File: src/rtl/lsu.sv
// Load/store unit: one outstanding core request, alignment check, sized
// data-memory access with a fixed read-settle time, sign/zero-extended loads.
module lsu #(
  parameter int unsigned MEM_LAT = 1
) (
  input  logic        clk_i,
  input  logic        rst_i,
  input  logic        req_valid_i,
  output logic        req_ready_o,
  input  logic        req_we_i,
  input  logic [31:0] req_addr_i,
  input  logic [31:0] req_wdata_i,
  input  logic [1:0]  req_size_i,
  input  logic        req_unsigned_i,
  output logic        resp_valid_o,
  input  logic        resp_ready_i,
  output logic [31:0] resp_rdata_o,
  output logic        resp_err_o,
  output logic [31:0] mem_addr_o,
  output logic [31:0] mem_wdata_o,
  output logic        mem_we_o,
  output logic [1:0]  mem_hb_o,
  output logic        mem_uload_o,
  input  logic [31:0] mem_rdata_i
);

  localparam int unsigned AW = 32;
  localparam int unsigned DW = 32;
  localparam int unsigned CW = 4;

  localparam logic [1:0] SZ_WORD = 2'b00;
  localparam logic [1:0] SZ_BYTE = 2'b01;
  localparam logic [1:0] SZ_HALF = 2'b10;
  localparam logic [1:0] SZ_NONE = 2'b11;

  typedef enum logic [1:0] {
    S_IDLE   = 2'b00,
    S_ACCESS = 2'b01,
    S_RESP   = 2'b10
  } state_e;

  state_e state_q, state_d;

  logic          req_ready_q, req_ready_d;
  logic          resp_valid_q, resp_valid_d;
  logic [DW-1:0] resp_rdata_q, resp_rdata_d;
  logic          resp_err_q, resp_err_d;
  logic [AW-1:0] mem_addr_q, mem_addr_d;
  logic [DW-1:0] mem_wdata_q, mem_wdata_d;
  logic          mem_we_q, mem_we_d;
  logic [1:0]    mem_hb_q, mem_hb_d;
  logic          mem_uload_q, mem_uload_d;

  logic          we_q, we_d;
  logic [1:0]    size_q, size_d;
  logic          uns_q, uns_d;
  logic [CW-1:0] cnt_q, cnt_d;

  logic hs_c;
  logic misal_c;
  logic last_c;

  // Memory returns right-aligned data; only the extension happens here.
  function automatic logic [DW-1:0] load_ext(input logic [DW-1:0] d,
                                             input logic [1:0]    sz,
                                             input logic          uns);
    logic [DW-1:0] r;
    case (sz)
      SZ_BYTE: r = uns ? {24'h0, d[7:0]}  : {{24{d[7]}}, d[7:0]};
      SZ_HALF: r = uns ? {16'h0, d[15:0]} : {{16{d[15]}}, d[15:0]};
      default: r = d;
    endcase
    return r;
  endfunction

  assign hs_c   = req_valid_i & req_ready_q;
  assign last_c = (cnt_q == '0);

  always_comb begin : misalign
    misal_c = 1'b0;
    case (req_size_i)
      SZ_WORD: misal_c = (req_addr_i[1:0] != 2'b00);
      SZ_HALF: misal_c = req_addr_i[0];
      SZ_BYTE: misal_c = 1'b0;
      default: misal_c = 1'b1;
    endcase
  end

  always_ff @(posedge clk_i or posedge rst_i) begin : regs
    if (rst_i) begin
      state_q      <= S_IDLE;
      req_ready_q  <= 1'b0;
      resp_valid_q <= 1'b0;
      resp_rdata_q <= '0;
      resp_err_q   <= 1'b0;
      mem_addr_q   <= '0;
      mem_wdata_q  <= '0;
      mem_we_q     <= 1'b0;
      mem_hb_q     <= SZ_NONE;
      mem_uload_q  <= 1'b0;
      we_q         <= 1'b0;
      size_q       <= SZ_NONE;
      uns_q        <= 1'b0;
      cnt_q        <= '0;
    end else begin
      state_q      <= state_d;
      req_ready_q  <= req_ready_d;
      resp_valid_q <= resp_valid_d;
      resp_rdata_q <= resp_rdata_d;
      resp_err_q   <= resp_err_d;
      mem_addr_q   <= mem_addr_d;
      mem_wdata_q  <= mem_wdata_d;
      mem_we_q     <= mem_we_d;
      mem_hb_q     <= mem_hb_d;
      mem_uload_q  <= mem_uload_d;
      we_q         <= we_d;
      size_q       <= size_d;
      uns_q        <= uns_d;
      cnt_q        <= cnt_d;
    end
  end

  always_comb begin : next_state
    state_d = state_q;
    case (state_q)
      S_IDLE:   if (hs_c) state_d = misal_c ? S_RESP : S_ACCESS;
      S_ACCESS: if (we_q || last_c) state_d = S_RESP;
      S_RESP:   if (resp_ready_i) state_d = S_IDLE;
      default:  state_d = S_IDLE;
    endcase
  end

  // Outputs are registered from the next state so they line up with it.
  always_comb begin : outputs
    req_ready_d  = (state_d == S_IDLE);
    resp_valid_d = (state_d == S_RESP);
    resp_rdata_d = resp_rdata_q;
    resp_err_d   = resp_err_q;
    mem_addr_d   = mem_addr_q;
    mem_wdata_d  = mem_wdata_q;
    mem_uload_d  = mem_uload_q;
    mem_we_d     = 1'b0;
    mem_hb_d     = SZ_NONE;
    we_d         = we_q;
    size_d       = size_q;
    uns_d        = uns_q;
    cnt_d        = cnt_q;
    case (state_q)
      S_IDLE: begin
        if (hs_c) begin
          we_d         = req_we_i;
          size_d       = req_size_i;
          uns_d        = req_unsigned_i;
          resp_rdata_d = '0;
          resp_err_d   = misal_c;
          if (!misal_c) begin
            mem_addr_d  = req_addr_i;
            mem_wdata_d = req_wdata_i;
            mem_uload_d = req_unsigned_i;
            mem_hb_d    = req_size_i;
            mem_we_d    = req_we_i;
            cnt_d       = CW'(MEM_LAT - 1);
          end
        end
      end
      S_ACCESS: begin
        if (state_d == S_ACCESS) mem_hb_d = size_q;
        if (!we_q) begin
          if (last_c) resp_rdata_d = load_ext(mem_rdata_i, size_q, uns_q);
          else        cnt_d        = cnt_q - CW'(1);
        end
      end
      S_RESP: begin
        if (resp_ready_i) begin
          resp_rdata_d = '0;
          resp_err_d   = 1'b0;
        end
      end
      default: ;
    endcase
  end

  assign req_ready_o  = req_ready_q;
  assign resp_valid_o = resp_valid_q;
  assign resp_rdata_o = resp_rdata_q;
  assign resp_err_o   = resp_err_q;
  assign mem_addr_o   = mem_addr_q;
  assign mem_wdata_o  = mem_wdata_q;
  assign mem_we_o     = mem_we_q;
  assign mem_hb_o     = mem_hb_q;
  assign mem_uload_o  = mem_uload_q;

endmodule

File: config.mk
export PLATFORM = ihp-sg13g2
export DESIGN_NAME = lsu
export DESIGN_NICKNAME = d
export VERILOG_FILES = /design/src/rtl/lsu.sv
export SDC_FILE = /design/constraint.sdc
export NUM_CORES = 1
export LEC_CHECK = 0
export ABC_CLOCK_PERIOD_IN_PS = 2750
export BUFFER_PORTS_ARGS = -buffer_cell sg13g2_buf_4
export CORE_UTILIZATION = 44
export DETAILED_ROUTE_END_ITERATION = 8
export GPL_ROUTABILITY_DRIVEN = 1
export HOLD_SLACK_MARGIN = 0.1
export PLACE_DENSITY_LB_ADDON = 0.1
export SLEW_MARGIN = 20
export SYNTH_ARGS = -nofsm -noshare
export SYNTH_HDL_FRONTEND = slang
export SYNTH_SLANG_ARGS = --single-unit
File: constraint.sdc
create_clock -name clk_i -period 2.75 [get_ports clk_i]
set_clock_uncertainty 0.15 [all_clocks]
set_input_delay 0.55 -clock clk_i [delete_from_list [all_inputs] [get_ports clk_i]]
set_output_delay 0.55 -clock clk_i [all_outputs]
set_load 0.01 [all_outputs]
==> results of run 1 <==
==> power groups by stage <==
stage	clock [mW]	combinational (mW)	sequential, mW
global route	1.38	2.00	3.53
finish	1.30	1.86	3.47
global placement	0	1.85	3.49
floorplan	0	0.789	3.54
detailed placement	0	1.88	3.49
CTS	1.32	1.89	3.48
==> metrics by stage <==
step / power, mW / setup WS (ns) / hold slack, ns / cell area [µm²]
after floorplan: 4.328 / 0.8609 / 0.1401 / 8580
after global placement: 5.340 / 0.7954 / 0.1572 / 11600
after detailed placement: 5.376 / 0.7228 / 0.1623 / 11600
after CTS: 6.690 / 1.021 / 0.1719 / 12350
after global routing: 6.913 / 0.8436 / 0.1750 / 12350
final: 6.624 / 1.023 / 0.1678 / 12350
==> registers in the layout (all words and copies together) (netlist names), 2 cells and up <==
register      cells
resp_rdata_o     32
size_q            2
cnt_q             4
mem_hb_o          2
mem_wdata_o      32
mem_addr_o       32
==> cells by family after synthesis <==
kind of cell,count (synthesis),share of synthesized area (%)
DFF,112,63.96
and+or+nand+nor,107,11.19
muxes,83,17.56
AOI/OAI and AO/OA,29,3.212
buffers and inverters,29,4.082
==> final cells by class <==
class	instances	share of cell area, %
timing repair buffer	253	27.00
inverter	7	0.3232
multi-input combinational	219	22.19
clock buffer	17	6.066
sequential	112	44.42
==> worst max path at each step <==
stage / startpoint / end / slack (ns) / cells after the start
2_1_floorplan: rst_i / cnt_q[0] / 0.86 / 1
3_3_place_gp: req_size_i[1] / mem_wdata_o[23] / 0.80 / 7
3_5_place_dp: req_size_i[1] / mem_wdata_o[23] / 0.72 / 7
4_1_cts: state_q[0] / resp_rdata_o[26] / 1.02 / 7
5_1_grt: state_q[0] / resp_rdata_o[26] / 0.84 / 7
6_report: state_q[0] / resp_rdata_o[31] / 1.02 / 7
==> per-layer routing <==
layer,GRT usage (%),up-vias
Metal1,-,1852
Metal2,21.11,1525
Metal3,13.48,47
Metal4,0,2
Metal5,0,-
==> synth_stat cells, drive strengths merged <==
cell and n:
nor2 8, nand2b 8, mux2 83, buf 22
nand3 52, and3 1, nor2b 5, or2 1
o21ai 13, nor4 1, nor3 2, nand2 14
dfrbpq 112, or3 1, and2 13, nand3b 1
inv 7, a21oi 9, a22oi 7
==> results.txt, run 1 <==
The routability congestion estimate from global placement came out at 0.5495. The clock transition at the register clock pins on the worst setup and hold paths after CTS came out at 0.03 ns. The design internal power came out at 5.198 mW.

The number of ports placed on the die boundary is 207. The area inside the core boundary is 0.01894 mm². The wire length of the first global-routing pass is 28.34 mm.

The overall track demand over capacity in global routing is 8.435%. Counting distinct cell types in the post-synthesis netlist gives 24. For this design the ratio of total power to cell area is 536.3 mW/mm². The floorplan step set the die height to 174.6 µm.

The fraction of power consumed by the clock network is 19.6%. In this run the most critical hold path is launched from mem_addr_o[4]. The initial antenna violation count is 0.

The routed design uses 273 µm of Metal4 wire. After filler insertion, the fill cell instance count of the layout stands at 887. The detailed-route wire length came out at 18.90 mm. The maximum operating frequency came out at 579.2 MHz. The slowest cell on the critical path is sg13g2_nor2b_1.

The layout cell share with drive strength beyond 1 came out at 37.50%. The sum of negative setup slack came out at 0 ns. The tap cell instance count is 0. Clock tree synthesis found a total of 112 sinks. TritonCTS built the clock tree. Sequential elements use 63.96% of the synthesized area. The root buffer cell is sg13g2_buf_8.

The later pin in the worst-skew pair is clocked with a latency of 0.29 ns. The wire length per cell came out at 31.09 µm. The endpoint of the lowest-slack register-to-register path is resp_rdata_o[31]. The worst min-delay path class is flip-flop to flip-flop. The final-report hold violation count is 0. The final reports fail on fanout limit. For this design, the CTS-stage hold fixing added 0 buffers. Setup violations remaining at the end of the flow were counted as 0. The number of warnings issued by yosys came out at 1. The average size of a mapped cell is 23.83 µm². Traced cell by cell, the critical path runs through nor2b_1, nand3_1, buf_1, or3_1, buf_1, buf_1, nand3_1. Cells fill 65.21% of the core in the end. The flow ran to the end, but the final reports show violations. The critical path endpoint category is a flip-flop. The most frequent cell on the critical path is sg13g2_buf_1. The number of clock buffers added by TritonCTS is 17. The pin count of the biggest net entering global routing came out at 17.

The slack of the worst reg-to-reg path is 1.02 ns. The data required time at the worst endpoint is 2.77 ns. The net count after synthesis came out at 464. The final net count is 714. The number of instances in the placed design came out at 591.

The multi-input combinational cells in the finished layout cover a total of 0.002742 mm². The HPWL reported at the end of detailed placement came out at 16.00 mm. The setup fix buffers added after clock tree synthesis is 0. The critical path in this run is classified as flip-flop to flip-flop. The startpoint identified for the worst register-to-register timing path is state_q[0]. Once the clock tree was built, the resizer swapped 0 gates to a different size. The Metal2 wire length is 10.04 mm. The switching part of the total came out at 21.52%.

The combined area of all synthesized cells came out at 0.008578 mm². The detailed router used layers up to and including Metal5. The kind of start point of the critical path is a flip-flop. The number of pins with negative max-slew slack in the final report was 0.

The share of the synthesized area in the top cell type is 63.96%. The total vias in the final route is 3,426. The measured slew at the worst slew-check pin came out at 0.3866 ns. The critical path contains buffers and inverters numbering 3 combined. The H-tree depth reported by CTS came out at 4. Once the floorplan was initialized, standard cells occupied 45.29% of the core. The detailed-routed wire length on Metal3 came out at 8.580 mm. The layout overhead on the synthesized area is 43.99%.

The largest vdd supply drop came out at 6.050 mV. Across the run, the number of max-cap violations was 0. The via count of the first global-routing pass is 3,835. In this run the worst path has a maximum fanout of 8. The residual overflow from global routing is 0. The hold path depth is 1. The library cell used most frequently in the layout, excluding fill and tap cells, is sg13g2_buf_4.

The net switching power is 1.426 mW. In this run, the number of DRC markers left after iteration 0 of detailed routing was 156. For this run, design rule violations remaining after detail routing come to 0. The width of the die came out at 174.6 µm. Dividing the final minimum period by the clock period gives 62.78%. The max-fanout violation count is 1.

The number of input and output port buffers inserted is 206. The number of antenna-violating nets in the routed design came out at 0. Counting every instance in the synthesized netlist gives 360. The destination of the worst hold path is mem_addr_o[4]. Row generation in the floorplan step produced 36 rows. Among cell families on the critical path, the largest total delay comes from simple AND/OR/NAND/NOR gates. The die outline area is 0.03050 mm². Before antenna repair, the detailed router went through 5 iterations. Measured in cells, the most critical reg-to-reg path has a length of 7.

The largest total area in the synthesized netlist belongs to sg13g2_dfrbpq_1. The data arrival time at the worst-slack endpoint came out at 1.75 ns. 0 antenna diodes ended up in the layout. The sequential cell fraction of total power came out at 52.3%. The largest single stage delay on the critical path is 0.24 ns.

The longest clock path from root to sink contains 2 buffers. The area taken by flip-flops and latches is 0.005487 mm². The analysis attributes to cell leakage a power of 528.7 nW. After the flow finishes, the layout carries non-filler instances totaling 608.

Setup repair after global routing left no endpoint under its margin. The worst-case headroom to the max-slew limit came out at 84.58%. The top cell types in the final layout, fill and taps aside, are sg13g2_buf_4 (206), sg13g2_dfrbpq_1 (112), sg13g2_mux2_1 (83). The shortest clock period the worst path allows after layout is 1.727 ns.

The number of vias per cell is 5.635. The share of power burned in combinational logic is 28.0%. The total of flip-flops plus latches after synthesis is 112. After synthesis, the cell types taking the most area are sg13g2_dfrbpq_1 (64%), sg13g2_mux2_1 (18%), sg13g2_nand3_1 (5.5%).
Note: power is estimated with default switching activity, not from simulation.
==> run 2, diff against run 1 <==
--- a/config.mk
+++ b/config.mk
@@ -5,9 +5,9 @@
 export SDC_FILE = /design/constraint.sdc
 export NUM_CORES = 1
 export LEC_CHECK = 0
-export ABC_CLOCK_PERIOD_IN_PS = 2750
+export ABC_CLOCK_PERIOD_IN_PS = 1700
 export BUFFER_PORTS_ARGS = -buffer_cell sg13g2_buf_4
-export CORE_UTILIZATION = 44
+export CORE_UTILIZATION = 49
 export DETAILED_ROUTE_END_ITERATION = 8
 export GPL_ROUTABILITY_DRIVEN = 1
 export HOLD_SLACK_MARGIN = 0.1
==> constraint.sdc (replaced) <==
create_clock -name clk_i -period 1.7 [get_ports clk_i]
set_clock_uncertainty 0.15 [all_clocks]
set_input_delay 0.34 -clock clk_i [delete_from_list [all_inputs] [get_ports clk_i]]
set_output_delay 0.34 -clock clk_i [all_outputs]
set_load 0.01 [all_outputs]
==> results.txt, run 2 (same netlist as run 1, synthesis figures left out) <==
The area inside the core boundary came out at 0.01696 mm² (-10%). The maximum net fanout on the critical path is 8 (unchanged). Setup repair after global routing left no endpoint under its margin. After layout, the worst path uses 93.91% of the clock period. The largest vdd supply drop is 8.692 mV (+44%).

The detailed-routed wire length on Metal3 is 8.414 mm (-1.9%). The number of antenna-violating nets in the routed design came out at 0 (unchanged). The die outline area is 0.02799 mm² (-8.2%).

The wire length of the first global-routing pass came out at 31.72 mm (+12%). In the layout the commonest cells are sg13g2_buf_4 (207), sg13g2_dfrbpq_1 (112), sg13g2_dlygate4sd3_1 (92). The detailed-route wire length is 20.63 mm (+9.2%). The wire length per cell came out at 29.43 µm (-5.3%).

The area after detailed placement came to 0.01165 mm² (+0.39%). The data arrival time at the worst-slack endpoint is 1.66 ns (-0.09 ns). The number of cells traversed by the worst register-to-register path was 5 (-2). The slowest cell on the critical path is sg13g2_dlygate4sd3_1.

The launch instance of the worst register-to-register path is cnt_q[0]. The number of cell rows came out at 34 (-5.6%). The sink count of the clock tree is 112 (unchanged). The sum of negative setup slack came out at 0 ns (unchanged). The data required time at the worst endpoint is 1.76 ns (-1.01 ns). The die span in y is 167.3 µm (-4.2%).

The number of max-capacitance violations reported came to 0 (unchanged). The number of fillers in the final layout is 585 (-34%). STA classifies the critical path startpoint as an input port. The slack of the worst reg-to-reg path came out at 0.26 ns (-0.76 ns). The leakage component of the power came out at 369.4 nW (-30%). The number of ports placed on the die boundary is 207 (unchanged). The maximum operating frequency is 626.4 MHz. The total vias in the final route is 3,861 (+13%). The via count of the first global-routing pass is 4,300 (+12%). The clock latency on the worst-skew pair was 0.33 ns (+0.04 ns).

The number of pins with negative max-slew slack in the final report is 0 (unchanged). The max-fanout violation count is 1 (unchanged). The path with the worst hold slack has its endpoint at resp_rdata_o[2]. The critical path endpoint category is a flip-flop. The initial core utilization is 50.57% (+5.3 points). The checks that failed: fanout limit. In this run the most critical hold path is launched from mem_rdata_i[2]. Among the stages of the critical path, the cell type that occurs most often is sg13g2_buf_2.

The shortest clock period the worst path allows after layout is 1.596 ns. The cell family contributing the most delay on the critical path is buffers and inverters. The worst-case headroom to the max-slew limit is 84.98% (+0.39 points). The category of the critical setup timing path is input port to flip-flop. The Metal2 wire length was 11.73 mm (+17%). The number of input and output port buffers inserted is 206 (unchanged).

The measured slew at the worst slew-check pin is 0.3767 ns (-0.009903 ns). The largest stage delay on the critical path came out at 0.37 ns (+0.13 ns). The pin count of the biggest net entering global routing is 17 (unchanged). The width of the die came out at 167.3 µm (-4.2%). The routability congestion estimate from global placement came out at 0.5712 (+3.9%). The number of DRC violations after detailed routing is 0 (unchanged).

The setup fix buffers added after clock tree synthesis came out at 0 (unchanged). The post-route cell area is 0.01354 mm² (+9.7%). The detailed router's first-iteration violation count was 146 (-6.4%). The tap cell instance count is 0 (unchanged). The buffer depth of the longest clock path was 2 (unchanged). The HPWL reported at the end of detailed placement came out at 15.26 mm (-4.6%).

The total CTS buffers came out at 17 (unchanged). The count of buffering cells on the critical path with inverters included came out at 4 (+1). The final-report hold violation count was 0 (unchanged). The endpoint of the lowest-slack register-to-register path is resp_rdata_o[8]. The layout overhead on the synthesized area is 57.89%. The number of vias per cell came to 5.508 (-2.3%). The final net count is 807 (+13%).

The hold path depth was 3 (+2). The antenna diode instance count is 0 (unchanged). The length of routed Metal4 wiring came out at 484 µm (+77%). The run finished, with violations left. The residual overflow from global routing is 0 (unchanged). The worst min-delay path class is input port to flip-flop. The layout cell share with drive strength beyond 1 is 33.38% (-4.1 points).

The number of iterations in the first detailed-routing pass is 4 (-1). The library cell used most frequently in the layout, excluding fill and tap cells, is sg13g2_buf_4. The clock transition at the register clock pins on the worst setup and hold paths after CTS came out at 0.04 ns (about the same). The H-tree depth reported by CTS is 4 (unchanged).

The overall track demand over capacity in global routing was 10.13% (+1.7 points). The CTS tree is done. The setup violation total in the final timing report was 0 (unchanged).

The tree is rooted in a sg13g2_buf_4. The initial antenna violation count came out at 0 (unchanged). The power density relative to cell area came out at 745.8 mW/mm² (+39%). The critical path goes through dlygate4sd3_1, buf_4, nand2b_1, a22oi_1, nand2b_2, buf_2, buf_2, mux2_1.
-- run 2: worst max-delay path by stage --
stage / from / to / cells past startpoint
floorplan: rst_i / cnt_q[0] / 1
global placement: req_size_i[1] / mem_wdata_o[24] / 7
detailed placement: req_size_i[1] / mem_wdata_o[25] / 7
CTS: req_size_i[1] / mem_wdata_o[25] / 8
global route: req_size_i[1] / mem_wdata_o[25] / 8
finish: req_size_i[1] / mem_wdata_o[25] / 8
-- run 2: layout make-up --
type                    instances  area (µm²)  share of cell area (%)
clock buffers                  17       391.9                   2.893
repair buffers                346        4884                   36.06
flip-flops and latches        112        5487                   40.51
inverters                       7       39.92                  0.2947
multi-input cells             219        2742                   20.24
-- run 2: worst reg2reg max path, stage delays in order, from the launching register on --
cell and delay [ns]:
sg13g2_dfrbpq_1 0.23, sg13g2_nor4_2 0.23, sg13g2_nand3_1 0.20, sg13g2_and2_1 0.15
sg13g2_buf_1 0.19, sg13g2_mux2_1 0.18
-- run 2: per-stage QoR --
stage | util [%] | hold slack (ns) | total power [mW] | setup WS [ns] | cells
after floorplan | - | 0.1401 | 7.001 | 0.02093 | 360
after global placement | 68.66 | 0.1610 | 8.610 | 0.1130 | 592
after detailed placement | 68.66 | 0.1622 | 8.698 | 0.05953 | 592
after CTS | 79.44 | 0.1038 | 10.14 | 0.02004 | 697
after global routing | 79.84 | 0.1062 | 10.57 | 0.05323 | 701
final | 79.84 | 0.1252 | 10.10 | 0.1036 | 701
-- run 2: power by group --
| part | internal (mW) | total [mW] | switching (mW) |
|---|---|---|---|
| clock | 0.710 | 1.29 | 0.579 |
| combinational | 2.00 | 3.18 | 1.19 |
| sequential | 5.14 | 5.63 | 0.490 |
| total | 7.85 | 10.1 | 2.25 |
-- run 2: timing repair --
| item | in CTS | in global routing |
|---|---|---|
| resized for setup | 0 | 1 |
| endpoints found under the hold margin | 90 | 4 |
| hold buffers | 88 | 4 |
| endpoints found under the setup margin | 0 | 8 |
-- run 2: per-layer routing --
metal	GRT usage, %	up-vias	share of wire, %
Metal3	14.46	51	41
Metal2	27.52	1770	57
Metal1	-	2040	-
Metal5	0	-	0
Metal4	0.1138	0	2.3
==> run 3, diff against run 2 <==
--- a/config.mk
+++ b/config.mk
@@ -11,7 +11,7 @@
 export DETAILED_ROUTE_END_ITERATION = 8
 export GPL_ROUTABILITY_DRIVEN = 1
 export HOLD_SLACK_MARGIN = 0.1
-export PLACE_DENSITY_LB_ADDON = 0.1
+export PLACE_DENSITY = 0.89
 export SLEW_MARGIN = 20
 export SYNTH_ARGS = -nofsm -noshare
 export SYNTH_HDL_FRONTEND = slang
==> results.txt, run 3 (same netlist as run 1, synthesis figures left out) <==
The run finished, with violations left. The checks that failed: fanout limit. The die outline area came out at 0.02799 mm² (unchanged). The H-tree depth reported by CTS is 4 (unchanged).

The commonest non-fill, non-tap cell in the layout is sg13g2_buf_4. The worst setup slack after layout came to 0.02232 ns (-0.08128 ns). The via count of the first global-routing pass is 4,145 (-3.6%). The final-report hold violation count is 0 (unchanged). The buffer depth of the longest clock path came out at 2 (unchanged).

The sink count of the clock tree came out at 112 (unchanged). The total vias in the final route came to 4,038 (+4.6%). The area inside the core boundary came to 0.01696 mm² (unchanged). The number of fillers in the final layout came out at 588 (+0.51%).

The overall track demand over capacity in global routing is 10.91% (+0.78 points). The net switching power came to 2.325 mW (+3.1%). The post-placement setup slack came to 0.1363 ns (+0.07679 ns). The setup violation total in the final timing report is 0 (unchanged).

The measured slew at the worst slew-check pin was 0.4110 ns (+0.03431 ns). The leakage component of the power is 372.3 nW (+0.77%). The switching part of the total came out at 22.88% (+0.56 points). In the layout the commonest cells are sg13g2_buf_4 (207), sg13g2_dfrbpq_1 (112), sg13g2_dlygate4sd3_1 (88).

The layout overhead on the synthesized area is 57.17%. The maximum operating frequency is 596.1 MHz (-4.8%). The total power after layout is 10.16 mW (+0.59%). The worst hold margin came out at 0.1246 ns (-0.0006760 ns). The largest vdd supply drop came out at 8.823 mV (+1.5%). The slack of the worst reg-to-reg path came out at 0.26 ns (about the same). The data required time at the worst endpoint came out at 1.76 ns (about the same). The sequential cell fraction of total power is 55.6% (about the same). The clock transition at the register clock pins on the worst setup and hold paths after CTS came out at 0.04 ns (about the same). The HPWL reported at the end of detailed placement came out at 15.78 mm (+3.4%). The initial core utilization is 50.57% (unchanged). The number of antenna-violating nets in the routed design came to 0 (unchanged). The residual overflow from global routing came out at 0 (unchanged). TritonCTS built the clock tree. The tap cell instance count came out at 0 (unchanged). The critical path in this run is classified as input port to flip-flop. The number of cell rows is 34 (unchanged). Setup repair after global routing left no endpoint under its margin. The worst-case headroom to the max-slew limit was 83.61% (-1.4 points). The data arrival time at the worst-slack endpoint is 1.73 ns (+0.07 ns). STA classifies the critical path startpoint as an input port. The share of power burned in combinational logic came out at 31.7% (+0.2 points). The shortest clock period the worst path allows after layout is 1.678 ns (+0.08128 ns). The fraction of power consumed by the clock network came out at 12.7% (about the same). The wire length of the first global-routing pass is 33.49 mm (+5.6%). The number of max-capacitance violations reported is 0 (unchanged).

The design internal power is 7.836 mW (-0.13%). The max-fanout violation count is 1 (unchanged). The detailed-route wire length is 22.70 mm (+10%). The die span in y is 167.3 µm (unchanged). The sum of negative setup slack came out at 0 ns (unchanged). The total CTS buffers is 17 (unchanged).

The number of pins with negative max-slew slack in the final report is 0 (unchanged). The routability congestion estimate from global placement came out at 0.5912 (+3.5%). The final worst-path cycle share is 98.69% (+4.8 points).

The number of ports placed on the die boundary came out at 207 (unchanged). The clock latency on the worst-skew pair is 0.33 ns (about the same). The number of DRC violations after detailed routing came out at 0 (unchanged). The detailed router's first-iteration violation count came out at 230 (+58%). The path class of the tightest hold or removal check is input port to flip-flop. The maximum net fanout on the critical path came to 8 (unchanged). The antenna diode instance count is 0 (unchanged).

The width of the die came out at 167.3 µm (unchanged). The pin count of the biggest net entering global routing came to 17 (unchanged). The number of iterations in the first detailed-routing pass came to 4 (unchanged). The worst setup path is captured at a flip-flop. The number of vias per cell came out at 5.760 (+4.6%).

The power density relative to cell area came out at 753.7 mW/mm² (+1.1%). The final net count is 807 (unchanged). The layout cell share with drive strength beyond 1 came to 33.67% (+0.29 points). The initial antenna violation count came out at 0 (unchanged). The tree is rooted in a sg13g2_buf_4.

The wire length per cell is 32.38 µm (+10%). The number of input and output port buffers inserted is 206 (unchanged).
-- run 3: cell count changes in the layout (fill, tap and decap cells not counted), sizes merged --
| cell | delta |
|---|---|
| buf | +4 |
| dlygate4sd3 | -4 |
-- run 3: cell type report --
type	instances	area (µm²)	area share, %
clock buffers	17	391.9	2.907
repair buffers	346	4823	35.77
flip-flops and latches	112	5487	40.69
multi-input cells	219	2742	20.33
inverters	7	39.92	0.2961
-- run 3: per-stage QoR --
step,std cells,instance area (µm²),utilization (%)
detailed placement,596,11650,68.68
global route,701,13480,79.48
global placement,596,11650,68.68
finish,701,13480,79.48
floorplan,360,8580,-
CTS,701,13480,79.47
-- run 3: worst max-delay path, stage by stage --
cell and delay (ns):
sg13g2_dlygate4sd3_1 0.38, sg13g2_buf_4 0.09, sg13g2_nand2b_1 0.09, sg13g2_a22oi_1 0.11
sg13g2_nand2b_2 0.12, sg13g2_buf_2 0.13, sg13g2_buf_1 0.23, sg13g2_mux2_1 0.22
-- run 3: final timing paths --
check                                 from         endpoint  cells past startpoint
max                          req_size_i[1]   mem_addr_o[17]                      8
max in group asynchronous            rst_i    mem_addr_o[7]                      4
min                         mem_rdata_i[1]  resp_rdata_o[1]                      3
min in group asynchronous            rst_i   mem_wdata_o[2]                      3
min reg2reg                resp_rdata_o[8]  resp_rdata_o[8]                      1
max reg2reg                       cnt_q[0]  resp_rdata_o[6]                      5
-- run 3: repair_timing --
| action | in CTS | in global routing |
|---|---|---|
| resized for setup | 0 | 1 |
| setup endpoints to repair | 0 | 1 |
| hold buffers | 88 | 0 |
| endpoints found under the hold margin | 90 | 0 |
| setup buffers | 0 | 0 |
-- run 3: power groups by stage --
stage          Combinational (mW)  Sequential [mW]  Clock [mW]
3_5_place_dp                 3.05             5.66           0
6_report                     3.22             5.65        1.29
5_1_grt                      3.43             5.74        1.41
4_1_cts                      3.19             5.64        1.32
2_1_floorplan                1.28             5.73           0
3_3_place_gp                 2.96             5.63           0
-- run 3: per-layer routing --
layer | up-vias | GRT usage [%] | routed length, µm
Metal1 | 2033 | - | -
Metal2 | 1910 | 31.27 | 13560
Metal3 | 95 | 14.23 | 8556
Metal4 | 0 | 0.2438 | 581
Metal5 | - | 0 | 0
